==> config.mk <==
export PLATFORM = asap7
export DESIGN_NAME = pi_waveform_stream_loader
export DESIGN_NICKNAME = d
export VERILOG_FILES = /design/src/rtl/pi_waveform_pkg.sv /design/src/rtl/waveform_beat_packer.sv /design/src/rtl/pi_waveform_stream_loader.sv
export SDC_FILE = /design/constraint.sdc
export NUM_CORES = 1
export LEC_CHECK = 0
export CORE_MARGIN = 1
export CORE_UTILIZATION = 60
export CORNER = TC
export DETAILED_ROUTE_END_ITERATION = 10
export DONT_BUFFER_PORTS = 1
export PLACE_DENSITY = 0.77
export SLEW_MARGIN = 20
export SYNTH_ARGS = -nofsm -noshare
export SYNTH_HDL_FRONTEND = slang
export SYNTH_SLANG_ARGS = --single-unit
==> constraint.sdc <==
# times in ps, capacitances in fF
create_clock -name s_axi_aclk -period 460 [get_ports s_axi_aclk]
set_clock_uncertainty 5 [all_clocks]
set_input_delay 46 -clock s_axi_aclk [delete_from_list [all_inputs] [get_ports s_axi_aclk]]
set_output_delay 46 -clock s_axi_aclk [all_outputs]
set_load 3 [all_outputs]
==> src/rtl/pi_waveform_pkg.sv <==
// Shared types and constants for the PI waveform stream loader.
// The packing ratio and beat-count helper live here so the loader and its consumers agree.
package pi_waveform_pkg;

    localparam int unsigned BEAT_WIDTH       = 64;
    localparam int unsigned SAMPLES_PER_BEAT = 4;

    typedef enum logic [2:0] {
        IDLE,
        RUN,
        FLUSH,
        ABORT,
        DONE
    } loader_state_t;

    function automatic int unsigned beats_for(input int unsigned n);
        return (n + SAMPLES_PER_BEAT - 1) / SAMPLES_PER_BEAT;
    endfunction

endpackage

==> src/rtl/waveform_beat_packer.sv <==
// Packs samples LSB-first into beats and zero-fills a short final beat.
// A beat completing this cycle is offered combinationally so it can bypass the pack register.
module waveform_beat_packer #(
    parameter int SAMPLE_WIDTH = 16,
    parameter int BEAT_WIDTH   = 64
) (
    input  logic                    i_clk,
    input  logic                    i_rst_n,
    input  logic                    i_clear,
    input  logic                    i_fire,
    input  logic [SAMPLE_WIDTH-1:0] i_sample,
    input  logic                    i_last,
    input  logic                    i_take,
    output logic                    o_full,
    output logic                    o_beat_avail,
    output logic [BEAT_WIDTH-1:0]   o_beat_data,
    output logic                    o_beat_last
);

    localparam int LANES  = BEAT_WIDTH / SAMPLE_WIDTH;
    localparam int LANE_W = (LANES > 1) ? $clog2(LANES) : 1;

    logic [LANE_W-1:0]     r_lane;
    logic [BEAT_WIDTH-1:0] r_pack;
    logic                  r_full;
    logic                  r_last;
    logic [BEAT_WIDTH-1:0] w_merged;
    logic                  w_complete;

    // NOTE: always_comb assigns a full default before any partial update, so no latch is inferred.
    always_comb begin
        w_merged = (r_lane == '0) ? '0 : r_pack;
        for (int k = 0; k < LANES; k++) begin
            if (r_lane == LANE_W'(k)) begin
                w_merged[k*SAMPLE_WIDTH +: SAMPLE_WIDTH] = i_sample;
            end
        end
    end

    assign w_complete   = i_fire && ((r_lane == LANE_W'(LANES - 1)) || i_last);
    assign o_full       = r_full;
    assign o_beat_avail = r_full || w_complete;
    assign o_beat_data  = r_full ? r_pack : w_merged;
    assign o_beat_last  = r_full ? r_last : i_last;

    // NOTE: sequential state uses non-blocking assignments only.
    always_ff @(posedge i_clk or negedge i_rst_n) begin
        if (!i_rst_n) begin
            r_lane <= '0;
            r_pack <= '0;
            r_full <= 1'b0;
            r_last <= 1'b0;
        end else if (i_clear) begin
            r_lane <= '0;
            r_pack <= '0;
            r_full <= 1'b0;
            r_last <= 1'b0;
        end else begin
            if (i_fire) begin
                r_pack <= w_merged;
                r_lane <= w_complete ? '0 : r_lane + LANE_W'(1);
            end
            if (w_complete) begin
                r_last <= i_last;
            end
            // A stored beat leaving while a new one completes keeps the register occupied.
            r_full <= r_full ? (!i_take || w_complete) : (w_complete && !i_take);
        end
    end

endmodule

==> src/rtl/pi_waveform_stream_loader.sv <==
// AXI-Stream master that frames a load of N 16-bit samples into 64-bit beats with tlast.
// The FSM and output register live here; lane packing is in waveform_beat_packer.
module pi_waveform_stream_loader #(
    parameter int BUFFER_DEPTH = 16384,
    parameter int SAMPLE_WIDTH = 16,
    parameter int BEAT_WIDTH   = 64,
    parameter int LEN_WIDTH    = $clog2(BUFFER_DEPTH) + 1
) (
    input  logic                    s_axi_aclk,
    input  logic                    s_axi_aresetn,
    input  logic                    start,
    input  logic [LEN_WIDTH-1:0]    num_samples,
    input  logic                    abort,
    input  logic [SAMPLE_WIDTH-1:0] s_axis_sample_tdata,
    input  logic                    s_axis_sample_tvalid,
    output logic                    s_axis_sample_tready,
    output logic [BEAT_WIDTH-1:0]   m_axis_waveform_tdata,
    output logic                    m_axis_waveform_tvalid,
    input  logic                    m_axis_waveform_tready,
    output logic                    m_axis_waveform_tlast,
    output logic                    busy,
    output logic                    done,
    output logic                    len_error,
    output logic [LEN_WIDTH-1:0]    samples_sent
);

    import pi_waveform_pkg::*;

    loader_state_t         r_state;
    logic [LEN_WIDTH-1:0]  r_len;
    logic [LEN_WIDTH-1:0]  r_count;
    logic                  r_len_error;
    logic [BEAT_WIDTH-1:0] r_out_data;
    logic                  r_out_valid;
    logic                  r_out_last;

    logic                  w_active;
    logic                  w_out_free;
    logic                  w_sample_fire;
    logic                  w_beat_fire;
    logic                  w_is_last;
    logic                  w_len_ok;
    logic                  w_clear;
    logic                  w_load;
    logic                  w_pack_full;
    logic                  w_beat_avail;
    logic [BEAT_WIDTH-1:0] w_beat_data;
    logic                  w_beat_last;

    assign w_active      = (r_state == RUN) || (r_state == FLUSH);
    assign w_out_free    = !r_out_valid || m_axis_waveform_tready;
    assign w_sample_fire = s_axis_sample_tvalid && s_axis_sample_tready;
    assign w_beat_fire   = r_out_valid && m_axis_waveform_tready;
    assign w_is_last     = (r_count + LEN_WIDTH'(1)) == r_len;
    assign w_len_ok      = (num_samples != '0) && (num_samples <= LEN_WIDTH'(BUFFER_DEPTH));
    // Accepted start and accepted abort both throw away any partial pack.
    assign w_clear       = ((r_state == IDLE) && start && w_len_ok) || (w_active && abort);
    assign w_load        = w_active && !abort && w_beat_avail && w_out_free;

    assign s_axis_sample_tready   = (r_state == RUN) && !(w_pack_full && !w_out_free);
    assign m_axis_waveform_tdata  = r_out_data;
    assign m_axis_waveform_tvalid = r_out_valid;
    assign m_axis_waveform_tlast  = r_out_last;
    assign busy                   = (r_state == RUN) || (r_state == FLUSH) || (r_state == ABORT);
    assign done                   = (r_state == DONE);
    assign len_error              = r_len_error;
    assign samples_sent           = r_count;

    waveform_beat_packer #(
        .SAMPLE_WIDTH (SAMPLE_WIDTH),
        .BEAT_WIDTH   (BEAT_WIDTH)
    ) u_packer (
        .i_clk        (s_axi_aclk),
        .i_rst_n      (s_axi_aresetn),
        .i_clear      (w_clear),
        .i_fire       (w_sample_fire),
        .i_sample     (s_axis_sample_tdata),
        .i_last       (w_is_last),
        .i_take       (w_load),
        .o_full       (w_pack_full),
        .o_beat_avail (w_beat_avail),
        .o_beat_data  (w_beat_data),
        .o_beat_last  (w_beat_last)
    );

    always_ff @(posedge s_axi_aclk or negedge s_axi_aresetn) begin
        if (!s_axi_aresetn) begin
            r_state     <= IDLE;
            r_len       <= '0;
            r_count     <= '0;
            r_len_error <= 1'b0;
        end else begin
            r_len_error <= 1'b0;
            if (w_sample_fire && (r_count != r_len)) begin
                r_count <= r_count + LEN_WIDTH'(1);
            end
            case (r_state)
                IDLE: begin
                    if (start) begin
                        if (w_len_ok) begin
                            r_len   <= num_samples;
                            r_count <= '0;
                            r_state <= RUN;
                        end else begin
                            r_len_error <= 1'b1;
                        end
                    end
                end
                RUN: begin
                    if (abort) begin
                        r_state <= ABORT;
                    end else if (w_sample_fire && w_is_last) begin
                        r_state <= FLUSH;
                    end
                end
                FLUSH: begin
                    if (abort) begin
                        r_state <= ABORT;
                    end else if (w_beat_fire && r_out_last) begin
                        r_state <= DONE;
                    end
                end
                ABORT: begin
                    if (w_out_free) begin
                        r_state <= IDLE;
                    end
                end
                DONE:    r_state <= IDLE;
                default: r_state <= IDLE;
            endcase
        end
    end

    // Once valid, data and last are frozen until the consumer takes the beat.
    always_ff @(posedge s_axi_aclk or negedge s_axi_aresetn) begin
        if (!s_axi_aresetn) begin
            r_out_valid <= 1'b0;
            r_out_data  <= '0;
            r_out_last  <= 1'b0;
        end else if (w_load) begin
            r_out_valid <= 1'b1;
            r_out_data  <= w_beat_data;
            r_out_last  <= w_beat_last;
        end else if (m_axis_waveform_tready) begin
            r_out_valid <= 1'b0;
        end
    end

endmodule

== Word-level counts from Yosys, hierarchy flattened ==
Index checks and enable logic that the tools add are counted.

* Output and inout port bits: 85
* Flip-flop bits (word level): 168
* Logic and storage cells: 97

* Order comparisons: 1
* Add/sub/neg operators: 2
* Mux-type cells: 33
* Reductions and logical operators: 36
* Eq/ne operators: 14

{| class="wikitable"
|+ Operators by type and width
! operator !! number
|-
| two-way mux 64 bit || 4
|-
| two-way mux 16 bit || 4
|-
| two-way mux 15 bit || 4
|-
| two-way mux 3 bit || 7
|-
| logical AND 1 bit || 16
|-
| adder 15 x 1 -> 15 bit, second input constant || 1
|-
| equality test 15 bit || 1
|-
| <= comparator 15 bit, second input constant || 1
|-
| != test 15 bit || 1
|-
| nonzero test 15 bit || 1
|-
| case mux 3 bit (4 select lines) || 1
|-
| two-way mux 1 bit || 10
|-
| logical OR 1 bit || 7
|-
| equality test 3 x 2 -> 1 bit, second input constant || 2
|-
| two-way mux 2 bit || 3
|-
| != test 2 bit, second input constant || 3
|-
| != test 3 x 2 -> 1 bit, second input constant || 2
|-
| nonzero test 2 bit || 3
|-
| zero test 1 bit || 5
|-
| AND reduction 5 bit || 1
|-
| equality test 2 bit, second input constant || 2
|-
| equality test 3 x 1 -> 1 bit, second input constant || 1
|-
| equality test 3 bit, second input constant || 1
|-
| zero test 3 bit || 1
|-
| 4 further kinds || 4
|}

== Logic depth before layout (Yosys ltp) ==
* Word-level depth: 15
* Gate-level depth with buffers: 11
* Gate-level depth less buffers: 7

== Modules after synthesis ==
Synthesis repeated with hierarchy kept, for this count alone.

* Cells, all modules: 1026
* Area, all modules: 140.435 um2

{| class="wikitable"
|+ By module, submodules not included
! module !! cells each !! area an instance (um2) !! instances !! seq. area each (um2)
|-
| pi_waveform_stream_loader || 526 || 74.431 || 1 || 37.908
|-
| waveform_beat_packer || 500 || 66.004 || 1 || 25.777
|}

== Worst setup path after synthesis ==
Ideal clock, no wire load.

* Path type: flip-flop to flip-flop
* Start point: register r_count[3] (netlist: samples_sent[3])
* End point: register r_out_data[15] (netlist: m_axis_waveform_tdata[15])
* Data arrival time: 373.7 ps
* Library setup time: 23.5 ps
* Cell stages (with the launch flop): 12
* Slack: 57.8 ps
* Period minus slack after synthesis: 402.2 ps
* Cells stage by stage: DFFASRHQNx1 -> BUFx6f -> OR4x1 -> BUFx3 -> OR4x1 -> OR3x1 -> AOI221x1 -> AND4x2 -> NOR2x2 -> BUFx12f -> BUFx12f -> AOI21x1

* Cells in the longest elaborated chain, start to end: 7

{| class="wikitable"
|+ RTL lines
! item !! RTL line !! RTL
|-
| start, declared || pi_waveform_stream_loader.sv:31 || <nowiki>logic [LEN_WIDTH-1:0] r_count;</nowiki>
|-
| start signal, assigned || pi_waveform_stream_loader.sv:95 || <nowiki>r_count <= r_count + LEN_WIDTH'(1);</nowiki>
|-
| adder 15 x 1 -> 15 bit || pi_waveform_stream_loader.sv:54 || <nowiki>assign w_is_last = (r_count + LEN_WIDTH'(1)) == r_len;</nowiki>
|-
| equality test 15 bit || pi_waveform_stream_loader.sv:54 ||
|-
| logical OR 1 bit || waveform_beat_packer.sv:40 || <nowiki>assign w_complete = i_fire && ((r_lane == LANE_W'(LANES - 1)) || i_last);</nowiki>
|-
| logical AND 1 bit || waveform_beat_packer.sv:40 ||
|-
| logical OR 1 bit || waveform_beat_packer.sv:42 || <nowiki>assign o_beat_avail = r_full || w_complete;</nowiki>
|-
| logical AND 1 bit (2 in a row) || pi_waveform_stream_loader.sv:58 || <nowiki>assign w_load = w_active && !abort && w_beat_avail && w_out_free;</nowiki>
|-
| end signal, assigned || pi_waveform_stream_loader.sv:142 || <nowiki>r_out_data <= w_beat_data;</nowiki>
|-
| end, declared || pi_waveform_stream_loader.sv:33 || <nowiki>logic [BEAT_WIDTH-1:0] r_out_data;</nowiki>
|}

No other way between the ends.
A chain may end at the register's enable or synchronous reset.

== Worst setup path in the final report ==
* Start point: register r_count[3] (netlist: samples_sent[3])
* End point: register r_out_data[44] (netlist: m_axis_waveform_tdata[44])

Same word-level chain as after synthesis.

==> qor.json <==
{
  "synth.most_common_cell": "DFFASRHQNx1",
  "p_sw_frac": 0.421,
  "cp_data_arrival_time_ps": 543,
  "violations_in_the_final_reports": "negative setup slack",
  "netlist_top_cells_area": "DFFASRHQNx1 (43%), OA21x2 (5.3%), AOI21x1 (5.2%)",
  "final_antenna_net_count": 0,
  "yosys.area.top_type_share": 0.432,
  "antenna_cells_inserted": 0,
  "multi_input_comb_area_um2": 70.1,
  "cts.reportedPaths.clkPinSlew_ps": 17,
  "post-cts-setup-buffers": 0,
  "ys_seq_elements": 168,
  "number_of_endpoints_failing_setup_at_the_final_stage": 23,
  "critPathRequiredTime_ps": 533,
  "num-nets-final": 1299,
  "internal_power_w": 0.00132,
  "dr.pass1.iters": 4,
  "die_area_um2": 312,
  "wire_length_on_m4_um": 366,
  "grt_remaining_overflow": 0,
  "hold_fix_buffers_cts": 82,
  "m3WireLength_um": 1620,
  "design_power_total_w": 0.00227,
  "cts-root-to-sink-buffers": 2,
  "first_pass_grt_wire_length_um": 4880,
  "share_comb_of_total_power": 0.497,
  "vias_per_cell": 7.59,
  "timing.reg2reg.setup_slack_ps": -10,
  "place.port_buffers": 0,
  "layout_setup_ws_ps": -9.94,
  "synth-async-reset-ratio": 1.00,
  "drv_cap": 0,
  "placement.cell_area_um2": 153,
  "numClockSinks": 168,
  "pwr-share-clk": 0.159,
  "fillCellCount": 1197,
  "routed_wl_per_cell_um": 2.24,
  "final_period_minus_worst_setup_slack_ps": 470,
  "drt_first_iter_violations": 334,
  "fraction_of_power_consumed_by_sequential_logic": 0.345,
  "fp.dieW_um": 17.7,
  "cts-root-buf": "BUFx4",
  "maxUsedRoutingLayer": "M5",
  "wl_m2_um": 1020,
  "path_max_fanout": 65,
  "layout.cell_area.non_filler_um2": 166,
  "vdd_drop_max_v": 0.00580,
  "first_global_vias": 9514,
  "synthesis.yosys.warnings": 1,
  "worst_setup_path_end_kind": "flip-flop",
  "routed-via-count": 10500,
  "timing.hold.worst.class": "in -> reg",
  "cts_htree_levels": 4,
  "rsz0062_at_grt": "false",
  "startpoint_class_of_the_critical_path": "flip-flop",
  "p_leak_nw": 128,
  "top_ff_cell_synth": "DFFASRHQNx1",
  "total_routing_usage_gr": 0.122,
  "hpwl_um": 2100,
  "insertion_delay_ps": 87,
  "power_per_cell_area_mw_per_mm2": 13700,
  "start_util": 0.613,
  "worst_pin_slew_ps": 173,
  "netlist_area_um2": 147,
  "min_period_over_period": 1.02,
  "final-seq-area_um2": 63.7,
  "largest_net_degree_at_the_start_of_global_routing": 169,
  "postSynthCellCount": 1040,
  "netlist.top_cell.by_area": "DFFASRHQNx1",
  "wl_final_um": 3100,
  "critical_path_class": "reg -> reg",
  "top_level_port_count": 122,
  "synthesis.area_per_instance_um2": 0.142,
  "maximum_clock_rate_mhz": 2130,
  "hold_viol_final": 0,
  "number_of_pins_exceeding_their_max_slew_limit_in_the_final_report": 0,
  "worst_slew_margin_rel": 0.460,
  "netlist-cell-type-count": 36,
  "synth.top_cells.by_count": "DFFASRHQNx1 (168), INVx1 (130), AO21x1 (85)",
  "p_sw_w": 0.000956,
  "cts_tree": "done",
  "core_area_um2": 240,
  "layout-drive-gt1-share": 0.317,
  "final_weighted_congestion_of_routability_driven_global_placement": 0.577,
  "status": "finished with violations",
  "synth_seq_area_share": 0.432,
  "rows": 57,
  "post-route-drc-count": 0,
  "floorplan.die.height_um": 17.7,
  "cts_inserted_buffers": 17,
  "area_growth_syn_to_layout_pct": 12.8
}
[metal layers]
layer | up-vias | GRT usage
M6 | 0 | 0
M4 | 99 | 0.0311
M3 | 795 | 0.258
M1 | 3823 | -
M5 | 0 | 0.0340
M2 | 5811 | 0.273
M7 | - | 0
[final cells by class]
| cell class | count | share of cell area |
|---|---|---|
| clock inverters | 13 | 0.0108 |
| multi-input cells | 653 | 0.422 |
| tie cells | 168 | 0.0442 |
| well taps | 114 | 0.0200 |
| repair buffers | 124 | 0.0641 |
| clock buffers | 18 | 0.0213 |
| inverters | 130 | 0.0342 |
| flip-flops and latches | 168 | 0.383 |
[worst max-delay path, cell delays in order, from the launching register on]
cell and delay [ps]:
DFFASRHQNx1 80, OR4x1 69, OR4x1 50, OR3x1 37, AOI221x1 28, AND4x2 48
BUFx6f 29, OA21x2 52, AOI21x1 10
[power by group through the flow]
stage | clock network, W | logic [W] | registers [W]
after detailed placement | 0 | 0.00106 | 0.000795
after CTS | 0.000362 | 0.00112 | 0.000785
after global placement | 0 | 0.00105 | 0.000792
after global routing | 0.000372 | 0.00118 | 0.000794
after floorplan | 0 | 0.000988 | 0.000768
final | 0.000360 | 0.00113 | 0.000783
[registers in the layout, indices dropped and copies added, names as in the netlist]
signal                  flops
m_axis_waveform_tdata      64
u_packer.r_pack            64
r_len                      15
samples_sent               15
r_state                     3
u_packer.r_lane             2
len_error                   1
m_axis_waveform_tlast       1
m_axis_waveform_tvalid      1
u_packer.o_full             1
u_packer.r_last             1
[final timing paths]
kind	start	end	cells past startpoint
setup / recovery	samples_sent[3]	m_axis_waveform_tdata[44]	8
setup reg to reg	samples_sent[3]	m_axis_waveform_tdata[44]	8
min in group asynchronous	s_axi_aresetn	m_axis_waveform_tdata[56]	5
max in group asynchronous	s_axi_aresetn	u_packer.r_pack[3]	7
hold reg to reg	m_axis_waveform_tdata[24]	m_axis_waveform_tdata[24]	1
hold / removal	s_axis_sample_tdata[11]	u_packer.r_pack[11]	2
[cells in the final DEF (no fill, tap or decap), types with 17 or more instances in the layout]
| cell type | count |
|---|---|
| AO21x1 | 85 |
| DFFASRHQNx1 | 168 |
| OAI22x1 | 17 |
| TIEHIx1 | 168 |
| BUFx3 | 28 |
| AND2x2 | 52 |
| OR3x1 | 20 |
| NAND2x1 | 52 |
| NOR2x1 | 44 |
| INVx1 | 130 |
| XNOR2x2 | 23 |
| OAI21x1 | 29 |
| AOI22x1 | 32 |
| AOI21x1 | 66 |
| OA21x2 | 77 |
| BUFx2 | 88 |
| OA211x2 | 57 |
[logic make-up after synthesis]
kind of cell    after synthesis  share of synthesized area
other cells                   1                   0.000297
flops                       168                      0.432
xor+xnor                     30                     0.0327
compound gates              385                      0.295
simple gates                238                      0.148
buf+inv                     218                     0.0916
[stage by stage]
stage               hold WS (ps)   util  setup slack [ps]  setup TNS (ps)  instances
finish                      3.31  0.692             -9.94            -150       1388
global route                1.14  0.692              9.92               0       1388
CTS                        0.365  0.686              25.7               0       1379
detailed placement          26.2  0.638              26.4               0       1266
global placement            27.4  0.638              30.6               0       1266
floorplan                   19.8      -              57.8               0       1207
No activity file was read; power rests on OpenSTA's default activity.
